[config.mk]
export PLATFORM = asap7
export DESIGN_NAME = double_exp_mod_flat
export DESIGN_NICKNAME = d
export VERILOG_FILES = /design/src/rtl/double_exp_mod_if.sv /design/src/rtl/double_exp_mod.sv /design/src/flat_wrapper.sv
export SDC_FILE = /design/constraint.sdc
export NUM_CORES = 1
export LEC_CHECK = 0
export ABC_AREA = 1
export ABC_CLOCK_PERIOD_IN_PS = 810
export BUFFER_PORTS_ARGS = -buffer_cell BUFx4_ASAP7_75t_R
export CAP_MARGIN = 20
export CORE_MARGIN = 1
export CORE_UTILIZATION = 45
export CORNER = TC
export CTS_BUF_LIST = BUFx16f_ASAP7_75t_R
export CTS_CLUSTER_DIAMETER = 8
export DETAILED_ROUTE_END_ITERATION = 8
export PLACE_DENSITY = 0.66
export SLEW_MARGIN = 20
export SYNTH_ARGS = -nofsm -noshare
export SYNTH_HDL_FRONTEND = slang
export SYNTH_SLANG_ARGS = --single-unit
[constraint.sdc]
# times in ps, capacitances in fF
create_clock -name clk -period 810 [get_ports clk]
set_input_delay 81 -clock clk [delete_from_list [all_inputs] [get_ports clk]]
set_output_delay 81 -clock clk [all_outputs]
set_load 2 [all_outputs]
[src/rtl/double_exp_mod_if.sv]
// double_exp_mod host handshake: carry-save operand in,
// carry-save result, busy flag and done pulse out.
interface double_exp_mod_if #(
  parameter int W = 8
);
  logic         ld;
  logic [W-1:0] xs;
  logic [W-1:0] xc;
  logic         busy;
  logic         dn;
  logic [W-1:0] ys;
  logic [W-1:0] yc;

  modport master (
    output ld, xs, xc,
    input  busy, dn, ys, yc
  );

  modport slave (
    input  ld, xs, xc,
    output busy, dn, ys, yc
  );
endinterface

[src/rtl/double_exp_mod.sv]
// Repeated modular squaring: y = x^(2^K) mod N, carry-save in/out.
// DOUBLE_EXP_MOD_RESTART_EN: ld while busy restarts the job.
module double_exp_mod #(
  parameter int          W = 8,
  parameter int unsigned N = 221,
  parameter int unsigned K = 1000
) (
  input logic           clk,
  input logic           rst_n,
  double_exp_mod_if.slave bus
);
  typedef enum logic [1:0] {
    IDLE,
    REDUCE,
    SQUARE
  } state_t;

  localparam int JW = $clog2(W + 1);
  localparam int IW = $clog2(W);

  typedef logic [2*W:0] ext_t;
  typedef logic [W+1:0] acc_t;

  localparam ext_t NE = ext_t'(N);
  localparam acc_t NA = acc_t'(N);

`ifdef DOUBLE_EXP_MOD_RESTART_EN
  localparam bit RESTART = 1'b1;
`else
  localparam bit RESTART = 1'b0;
`endif

  state_t        state_q, state_d;
  logic [W:0]    x_q, x_d;
  logic [W-1:0]  acc_q, acc_d;
  logic [JW-1:0] j_q, j_d;
  logic [IW-1:0] i_q, i_d;
  logic [31:0]   cnt_q, cnt_d;
  logic [W-1:0]  ys_q, ys_d;
  logic          dn_q, dn_d;
  logic          busy_q, busy_d;

  ext_t         xe, nsh, xr;
  acc_t         a1, a2, a3;
  logic [W-1:0] xw;
  logic         unused_bits;

  assign xw  = x_q[W-1:0];
  assign xe  = ext_t'(x_q);
  assign nsh = NE << j_q;
  assign xr  = (xe >= nsh) ? xe - nsh : xe;

  // 2*acc + bit*x < 3N, so two trial subtractions bring it below N
  assign a1 = acc_t'({acc_q, 1'b0})
            + (xw[i_q] ? acc_t'(xw) : '0);
  assign a2 = (a1 >= NA) ? a1 - NA : a1;
  assign a3 = (a2 >= NA) ? a2 - NA : a2;

  assign unused_bits = ^{xr[2*W:W+1], a3[W+1:W]};

  always_comb begin
    state_d = state_q;
    x_d     = x_q;
    acc_d   = acc_q;
    j_d     = j_q;
    i_d     = i_q;
    cnt_d   = cnt_q;
    ys_d    = ys_q;
    dn_d    = 1'b0;
    busy_d  = busy_q;
    if (bus.ld && (state_q == IDLE || RESTART)) begin
      x_d     = {1'b0, bus.xs} + {1'b0, bus.xc};
      acc_d   = '0;
      j_d     = JW'(W);
      cnt_d   = '0;
      busy_d  = 1'b1;
      state_d = REDUCE;
    end else begin
      unique case (state_q)
        IDLE: ;
        REDUCE: begin
          x_d = xr[W:0];
          if (j_q != '0) begin
            j_d = j_q - 1'b1;
          end else if (K == 0) begin
            ys_d    = xr[W-1:0];
            dn_d    = 1'b1;
            busy_d  = 1'b0;
            state_d = IDLE;
          end else begin
            acc_d   = '0;
            i_d     = IW'(W - 1);
            state_d = SQUARE;
          end
        end
        SQUARE: begin
          acc_d = a3[W-1:0];
          if (i_q != '0) begin
            i_d = i_q - 1'b1;
          end else begin
            x_d   = {1'b0, a3[W-1:0]};
            acc_d = '0;
            i_d   = IW'(W - 1);
            cnt_d = cnt_q + 1'b1;
            if (cnt_q == 32'(K - 1)) begin
              ys_d    = a3[W-1:0];
              dn_d    = 1'b1;
              busy_d  = 1'b0;
              state_d = IDLE;
            end
          end
        end
        default: state_d = IDLE;
      endcase
    end
  end

  always_ff @(posedge clk or negedge rst_n) begin
    if (!rst_n) begin
      state_q <= IDLE;
      x_q     <= '0;
      acc_q   <= '0;
      j_q     <= '0;
      i_q     <= '0;
      cnt_q   <= '0;
      ys_q    <= '0;
      dn_q    <= 1'b0;
      busy_q  <= 1'b0;
    end else begin
      state_q <= state_d;
      x_q     <= x_d;
      acc_q   <= acc_d;
      j_q     <= j_d;
      i_q     <= i_d;
      cnt_q   <= cnt_d;
      ys_q    <= ys_d;
      dn_q    <= dn_d;
      busy_q  <= busy_d;
    end
  end

  assign bus.busy = busy_q;
  assign bus.dn   = dn_q;
  assign bus.ys   = ys_q;
  assign bus.yc   = '0;
endmodule

[src/flat_wrapper.sv]
// flat-port wrapper written by rule: the top's interface ports become plain ports
module double_exp_mod_flat 
#(
  parameter int          W = 8,
  parameter int unsigned N = 221,
  parameter int unsigned K = 1000
)
  (clk, rst_n, bus_ld, bus_xs, bus_xc, bus_busy, bus_dn, bus_ys, bus_yc);
  double_exp_mod_if #(.W(W)) bus_i ();
  input logic clk;
  input logic rst_n;
  input wire logic [$bits(bus_i.ld)-1:0] bus_ld;
  input wire logic [$bits(bus_i.xs)-1:0] bus_xs;
  input wire logic [$bits(bus_i.xc)-1:0] bus_xc;
  output wire logic [$bits(bus_i.busy)-1:0] bus_busy;
  output wire logic [$bits(bus_i.dn)-1:0] bus_dn;
  output wire logic [$bits(bus_i.ys)-1:0] bus_ys;
  output wire logic [$bits(bus_i.yc)-1:0] bus_yc;
  assign bus_i.ld = bus_ld;
  assign bus_i.xs = bus_xs;
  assign bus_i.xc = bus_xc;
  assign bus_busy = bus_i.busy;
  assign bus_dn = bus_i.dn;
  assign bus_ys = bus_i.ys;
  assign bus_yc = bus_i.yc;
  double_exp_mod #(.W(W), .N(N), .K(K)) u_core (.clk(clk), .rst_n(rst_n), .bus(bus_i));
endmodule
==> results of run 1 <==
## kinds of logic (layout without fill, tap and decap cells)
group,count (synthesis),in the layout,share of synthesized area [%]
simple gates,283,283,31.9
compound gates,155,155,20.8
buf+inv,133,156,8.02
flops,68,68,30.0
xor+xnor,38,38,7.10
fa+ha+maj,9,9,2.14
other cells,2,76,0.102
## critical path: cells and delay by family (launching register included)
family / cells / cell delay [ps]
AOI/OAI and AO/OA: 10 / 309
adders and majority gates: 1 / 68
buffers and inverters: 2 / 49
DFF: 1 / 102
and+or+nand+nor: 7 / 179
## power breakdown
| part | total [mW] | switching [mW] | internal, mW |
|---|---|---|---|
| logic | 0.621 | 0.381 | 0.240 |
| clock network | 0.125 | 0.0462 | 0.0786 |
| registers | 0.127 | 0.0303 | 0.0963 |
## worst max-delay path by stage
stage / start / endpoint / slack, ps / depth (start not counted)
6_report: u_core.i_q[0] / u_core.acc_q[4] / 70 / 20
5_1_grt: u_core.i_q[0] / u_core.acc_q[4] / 26 / 20
2_1_floorplan: u_core.i_q[0] / u_core.acc_q[5] / 164 / 23
3_5_place_dp: u_core.i_q[0] / u_core.bus.ys[4] / 72 / 20
3_3_place_gp: u_core.i_q[0] / u_core.bus.ys[3] / 92 / 20
4_1_cts: u_core.i_q[0] / u_core.acc_q[4] / 72 / 20
## stage by stage
step / area [um^2] / cells
finish: 96.5 / 885
global route: 96.5 / 885
CTS: 96.5 / 885
detailed placement: 93.2 / 869
global placement: 93.2 / 869
floorplan: 89.3 / 762
## registers in the layout, summed over array words and instances (netlist names)
signal	flops
u_core.bus.busy	1
u_core.bus.dn	1
u_core.state_q	2
u_core.i_q	3
u_core.x_q	9
u_core.bus.ys	8
u_core.j_q	4
u_core.cnt_q	32
u_core.acc_q	8
## routing by layer
layer  track usage (%)  vias to the layer above  routed length [um]
M1                   -                     2324                   -
M2                18.9                     3385                 618
M3                18.9                      275                 922
M4                1.43                       45                 111
M5                2.56                        0                  56
M6                   0                        0                   0
M7                   0                        -                   0
## synthesized netlist by cell type (17+ instances only)
master	instances
INVx1	107
NAND2x1	81
NOR2x1	75
DFFASRHQNx1	68
OAI21x1	48
AOI21x1	43
AND3x1	34
XOR2x2	30
AND2x2	24
AO21x1	23
OA21x2	19
BUFx2	17
## cell type report
type	count	area [um^2]	area share (%)
clock buffer	9	2.89	2.99
clock inverter	7	0.452	0.468
inverter	112	5.04	5.23
multi-input combinational	485	53.3	55.2
sequential	68	25.8	26.7
tap	100	2.92	3.02
tie	76	3.32	3.44
timing repair buffer	28	2.86	2.96
==> impl_metrics.tcl, run 1 <==
set metrics [dict create \
    arrival_ps 762 \
    leakage_nw 70.2 \
    cellPowerDensity_mw_per_mm2 9040 \
    start_util_pct 46.3 \
    core_um2 186 \
    fin_crit_sh_pct 91.3 \
    crit_fanout 11 \
    fin_crit_ps 740 \
    cts.path.max_buffers 2 \
    avgRoutedWirePerCell_um 1.93 \
    tns_ps 0 \
    die_x_um 15.8 \
    cts_sinks 68 \
    clock_latency_ps 49 \
    antenna_left 0 \
    ys.flop_type "DFFASRHQNx1" \
    cp-end-kind "flop" \
    max_slew_margin_pct 30.3 \
    setup_slack_ps 70.3 \
    cts_buffers 9 \
    r2r_slack_ps 70 \
    r2r-end "u_core.acc_q[4]" \
    synth-seq-cells 68 \
    fmax_mhz 1350 \
    cts_root_buf "BUFx16f" \
    grt-ovfl-total 0 \
    layout_commonest_cell "INVx1" \
    grt_pass1_vias 5769 \
    rr_worst_depth 20 \
    grt_usage_pct 8.65 \
    crit_path_start_kind "flop" \
    layout-drive-gt1-share_pct 19.6 \
    die-area_um2 250 \
    netlist_top_cells_area "DFFASRHQNx1, NAND2x1, NOR2x1, OAI21x1, AOI21x1" \
    tritoncts "done" \
    die_h_um 15.8 \
    drt_iter0_drc 107 \
    yosysSeqAreaShare_pct 30.0 \
    final_util_pct 51.9 \
    hpwl_mm 1.36 \
    cts_hold_buf 0 \
    drt-pass1-iter-count 3 \
    slew_viol_final 0 \
    cts-resized-gates 0 \
    cts_setup_buffers 0 \
    crit_top_cell "AOI21x1" \
    drv_cap 0 \
    h-tree-depth 3 \
    p_total_mw 0.873 \
    ioPinCount 37 \
    peakVddDrop_uv 2920 \
    async_flop_share_pct 100 \
    crit_path_cell_trace "INVx5 -> NOR2x1 -> OAI21x1 -> AOI21x1 -> NOR2x2 -> NOR3x2 -> AOI21x1 -> OAI21x1 -> NAND2x1 -> AOI22x1 -> FAx1 -> AOI21x1 -> AOI21x1 -> NAND2x1 -> NAND2x2 -> AOI21x1 -> INVx4 -> OAI21x1 -> NAND2x1 -> OAI21x1" \
    routed_wirelength_mm 1.71 \
    synth_cell_type_count 46 \
    outcome "completed" \
    syn_inst 688 \
    grt_pass1_wl_mm 2.78 \
    hp-class "primary input to async pin" \
    n_antenna_cell 0 \
    clk_pin_slew_ps 11 \
    final_net_count 808 \
    avgViaCountPerCell 6.81 \
    fin_worst_skew_ps 4.86 \
    r2r_start "u_core.i_q[0]" \
    hold_viol 0 \
    row_count 50 \
    tightestPinTransition_ps 223 \
    rsz0062_at_grt "false" \
    globalplace.congestion 0.581 \
    hold_ws_ps 55.1 \
    critPathKind "flop to flop" \
    required_ps 833 \
    vias 6029 \
    mostFrequentLayoutCells "INVx1, NAND2x1, NOR2x1, DFFASRHQNx1, TIEHIx1" \
    area_growth_pct 12.2 \
    slowest_stage "DFFASRHQNx1" \
    n_fill_cell 994 \
    finalSetupViolations 0 \
    yosysTopAreaCell "DFFASRHQNx1" \
    grt_max_degree 69 \
    syn_avg_cell_area_um2 0.125 \
    critPathMaxStageDelay_ps 102 \
    synth_top_area_share_pct 30.0 \
    yosysWarningCount 1 \
    synthesis.area_um2 86.0 \
    drc_errors 0 \
    io_buffers 28 \
    pre_cts_ws_ps 71.7 \
]
Note: power is estimated with default switching activity, not from simulation.
==> run 2, diff against run 1 <==
Settings changed: CORE_UTILIZATION 45 to 28, PLACE_DENSITY 0.66 to 0.47.
==> impl_metrics.tcl, run 2 (synthesis results as in run 1) <==
set metrics [dict create \
    cp-end-kind "flop" \
    cts_buffers 9 \
    die-area_um2 381 \
    ioPinCount 37 \
    grt_pass1_wl_mm 2.92 \
    io_buffers 28 \
    finalSetupViolations 0 \
    slew_viol_final 0 \
    rr_worst_depth 20 \
    cts_hold_buf 0 \
    p_total_mw 0.879 \
    peakVddDrop_uv 2220 \
    layout_commonest_cell "INVx1" \
    fin_crit_sh_pct 90.3 \
    crit_fanout 11 \
    clk_pin_slew_ps 12 \
    tritoncts "done" \
    tns_ps 0 \
    largest_registers "u_core.cnt_q x32, u_core.x_q x9" \
    vias 5992 \
    cts.path.max_buffers 2 \
    die_h_um 19.5 \
    n_antenna_cell 0 \
    crit_path_start_kind "flop" \
    die_x_um 19.5 \
    grt_usage_pct 6.00 \
    core_um2 302 \
    fin_worst_skew_ps 4.94 \
    top_register "u_core.cnt_q" \
    largest_reg_flops 32 \
    max_slew_margin_pct 29.9 \
    drv_cap 0 \
    layout-drive-gt1-share_pct 19.8 \
    whs_path_depth 1 \
    hold_viol 0 \
    avgViaCountPerCell 6.56 \
    cts_setup_buffers 0 \
    drc_errors 0 \
    routed_wirelength_mm 1.84 \
    n_fill_cell 1487 \
    drt-pass1-iter-count 4 \
    avgRoutedWirePerCell_um 2.02 \
    cts-resized-gates 0 \
    globalplace.congestion 0.562 \
    required_ps 833 \
    drt_iter0_drc 134 \
    fmax_mhz 1370 \
    critPathKind "flop to flop" \
    grt_pass1_vias 5578 \
    hpwl_mm 1.45 \
    tightestPinTransition_ps 224 \
    outcome "completed" \
    clock_latency_ps 49 \
    h-tree-depth 3 \
    fin_crit_ps 731 \
    hp-class "flop to flop" \
    arrival_ps 754 \
    final_net_count 809 \
    pre_cts_ws_ps 74.5 \
    antenna_left 0 \
    leakage_nw 70.6 \
    grt_max_degree 69 \
    row_count 64 \
    register_area_um2 25.8 \
    mostFrequentLayoutCells "INVx1, NAND2x1, NOR2x1, DFFASRHQNx1, TIEHIx1" \
    multiInputGateArea_um2 53.3 \
    rsz0062_at_grt "false" \
    cellPowerDensity_mw_per_mm2 9010 \
    setup_slack_ps 78.8 \
    area_growth_pct 13.5 \
    grt-ovfl-total 0 \
    cts_sinks 68 \
    cts_root_buf "BUFx16f" \
    start_util_pct 28.5 \
]
## run 2: cell count changes in the layout (fill, tap and decap cells not counted)
| cell | change |
|---|---|
| INVx6 | +2 |
| INVx2 | -4 |
| INVx4 | +2 |
| INVx5 | -1 |
| INVx3 | +2 |
| BUFx3 | +1 |
| INVx1 | -1 |
## run 2: power breakdown
| part | switching [mW] | internal, mW | total [mW] | leakage [nW] |
|---|---|---|---|---|
| sequential | 0.0294 | 0.0962 | 0.126 | 10.3 |
| clock | 0.0503 | 0.0805 | 0.131 | 5.35 |
| combinational | 0.382 | 0.241 | 0.623 | 55.0 |
## run 2: per-stage QoR
step	instances	utilization (%)	cell area [um^2]	hold slack, ps
detailed placement	898	31.1	94.1	58.2
floorplan	762	-	89.3	55.2
CTS	914	32.3	97.6	58.0
global placement	898	31.1	94.1	57.7
finish	914	32.3	97.6	57.0
global route	914	32.3	97.6	58.9
## run 2: area by class of cell
class                      count  area share, %
tie                           76           3.41
clock buffer                   9           2.96
tap                          128           3.82
sequential                    68           26.4
clock inverter                 7          0.642
inverter                     112           5.17
multi-input combinational    485           54.6
timing repair buffer          29           3.02
## run 2: final timing paths
path                                      start               to  slack (ps)
worst max-delay path              u_core.i_q[0]  u_core.acc_q[3]          79
worst min-delay path            u_core.bus.busy  u_core.bus.busy          57
worst max register to register    u_core.i_q[0]  u_core.acc_q[3]          79
worst min register to register  u_core.bus.busy  u_core.bus.busy          57
max in group asynchronous                 rst_n  u_core.acc_q[3]         696
min in group asynchronous                 rst_n    u_core.j_q[3]          62
## run 2: metal layers
layer	routed length, um	global-route usage (%)	vias up	part of all wire (%)
M1	-	-	2325	-
M2	790	14.3	3433	43
M3	939	12.4	189	51
M4	65	0.814	45	3.5
M5	47	1.53	0	2.6
M6	0	0	0	0
M7	0	0	-	0
## run 2: critical path: stages (launching register included)
cell and delay [ps]:
DFFASRHQNx1 100, AND2x4 39, INVx2 8, NAND2x1 10
AOI21x1 34, OAI21x1 31, XOR2x2 47, NAND2x1 12
OAI21x1 21, NAND2x1 14, AOI22x1 19, FAx1 65
AOI21x1 36, AOI21x1 56, NAND2x1 43, NAND2x2 21
AOI21x1 57, INVx4 25, OAI21x1 25, NAND2x1 20
OAI21x1 15
==> run 3, diff against run 2 <==
Settings changed: ABC_CLOCK_PERIOD_IN_PS 810 to 890.
Clock period 810 ps to 890 ps, I/O delays scaled along.
==> impl_metrics.tcl, run 3 (synthesis results as in run 1) <==
set metrics [dict create \
    fin_crit_ps 738 \
    fmax_mhz 1350 \
    area_growth_pct 13.9 \
    clock_latency_ps 51 \
    n_antenna_cell 0 \
    peakVddDrop_uv 2230 \
    outcome "completed" \
    cts_setup_buffers 0 \
    critPathKind "flop to flop" \
    layout_commonest_cell "INVx1" \
    n_fill_cell 1525 \
    drt_iter0_drc 120 \
    required_ps 913 \
    drc_errors 0 \
    cts_hold_buf 0 \
    arrival_ps 762 \
    largest_registers "u_core.cnt_q x32, u_core.x_q x9" \
    die_h_um 19.5 \
    hold_ws_ps 48.5 \
    multiInputGateArea_um2 53.3 \
    ioPinCount 37 \
    r2r-end "u_core.acc_q[5]" \
    crit_fanout 11 \
    cellPowerDensity_mw_per_mm2 8170 \
    mostFrequentLayoutCells "INVx1, NAND2x1, NOR2x1, DFFASRHQNx1, TIEHIx1" \
    cts_sinks 68 \
    routed_wirelength_mm 1.83 \
    grt_pass1_wl_mm 2.88 \
    rr_worst_depth 20 \
    final_net_count 808 \
    hpwl_mm 1.44 \
    antenna_left 0 \
    io_buffers 28 \
    globalplace.congestion 0.557 \
    drt-pass1-iter-count 3 \
    grt_usage_pct 5.95 \
    vias 5937 \
    hp-class "primary input to async pin" \
    layout-drive-gt1-share_pct 19.7 \
    hold_viol 0 \
    leakage_nw 70.7 \
    drv_cap 0 \
    setup_slack_ps 152 \
    core_um2 302 \
    grt_pass1_vias 5559 \
    register_area_um2 25.8 \
    tightestPinTransition_ps 261 \
    fin_crit_sh_pct 83.0 \
    cts_buffers 9 \
    avgRoutedWirePerCell_um 2.00 \
    tritoncts "done" \
    r2r_start "u_core.i_q[0]" \
    fin_worst_skew_ps 6.29 \
    die_x_um 19.5 \
    finalSetupViolations 0 \
    crit_path_start_kind "flop" \
    row_count 64 \
    tns_ps 0 \
    cts_root_buf "BUFx16f" \
    start_util_pct 28.5 \
    clk_pin_slew_ps 12 \
    largest_reg_flops 32 \
    grt-ovfl-total 0 \
    max_slew_margin_pct 18.5 \
    cts-resized-gates 0 \
    r2r_slack_ps 152 \
    rsz0062_at_grt "false" \
    cp-end-kind "flop" \
    top_register "u_core.cnt_q" \
    avgViaCountPerCell 6.50 \
    cts.path.max_buffers 2 \
    pre_cts_ws_ps 149 \
    die-area_um2 381 \
    grt_max_degree 69 \
    h-tree-depth 3 \
    slew_viol_final 0 \
]
run 3: worst max-delay path by stage:
stage / from / end / slack, ps / cells past startpoint
floorplan: u_core.i_q[0] / u_core.acc_q[5] / 244 / 23
global placement: u_core.i_q[0] / u_core.bus.ys[2] / 160 / 20
detailed placement: u_core.i_q[0] / u_core.bus.ys[5] / 149 / 20
CTS: u_core.i_q[0] / u_core.acc_q[2] / 148 / 20
global route: u_core.i_q[0] / u_core.acc_q[2] / 112 / 20
finish: u_core.i_q[0] / u_core.acc_q[5] / 152 / 20
run 3: critical path: stages, from the launching register on:
cell and delay, ps:
DFFASRHQNx1 102, INVx5 22, NOR2x1 15, OAI21x1 12
AOI21x1 39, NOR2x2 36, NOR3x2 29, AOI21x1 20
OAI21x1 26, NAND2x1 15, AOI22x1 19, FAx1 66
AOI21x1 37, AOI21x1 56, NAND2x1 43, NAND2x2 21
AOI21x1 57, INVx4 26, OAI21x1 27, NAND2x1 19
OAI21x1 15
run 3: per-stage QoR:
| step | power [mW] | util (%) | cell area (um^2) | instances |
|---|---|---|---|---|
| final | 0.801 | 32.4 | 98.0 | 913 |
| after CTS | 0.808 | 32.4 | 98.0 | 913 |
| after detailed placement | 0.683 | 31.1 | 94.0 | 897 |
| after global placement | 0.688 | 31.1 | 94.0 | 897 |
| after global routing | 0.838 | 32.4 | 98.0 | 913 |
| after floorplan | 0.627 | - | 89.3 | 762 |
run 3: area by class of cell:
cell class              instances  area share [%]
clock inverters                 7            1.15
tie cells                      76            3.39
clock buffers                   9            2.95
repair buffers                 28            2.92
multi-input cells             485            54.3
inverters                     112            5.15
flip-flops and latches         68            26.3
well taps                     128            3.81
run 3: where the power goes:
part           switching, mW  total (mW)  internal, mW
clock network         0.0480       0.122        0.0740
registers             0.0281       0.116        0.0875
logic                  0.345       0.563         0.219
run 3: metal layers:
metal  vias to the layer above  track usage, %  wire [um]
M1                        2325               -          -
M2                        3388            13.9        792
M3                         177            12.3        921
M4                          47           0.977         61
M5                           0            1.60         50
M6                           0               0          0
M7                           -               0          0
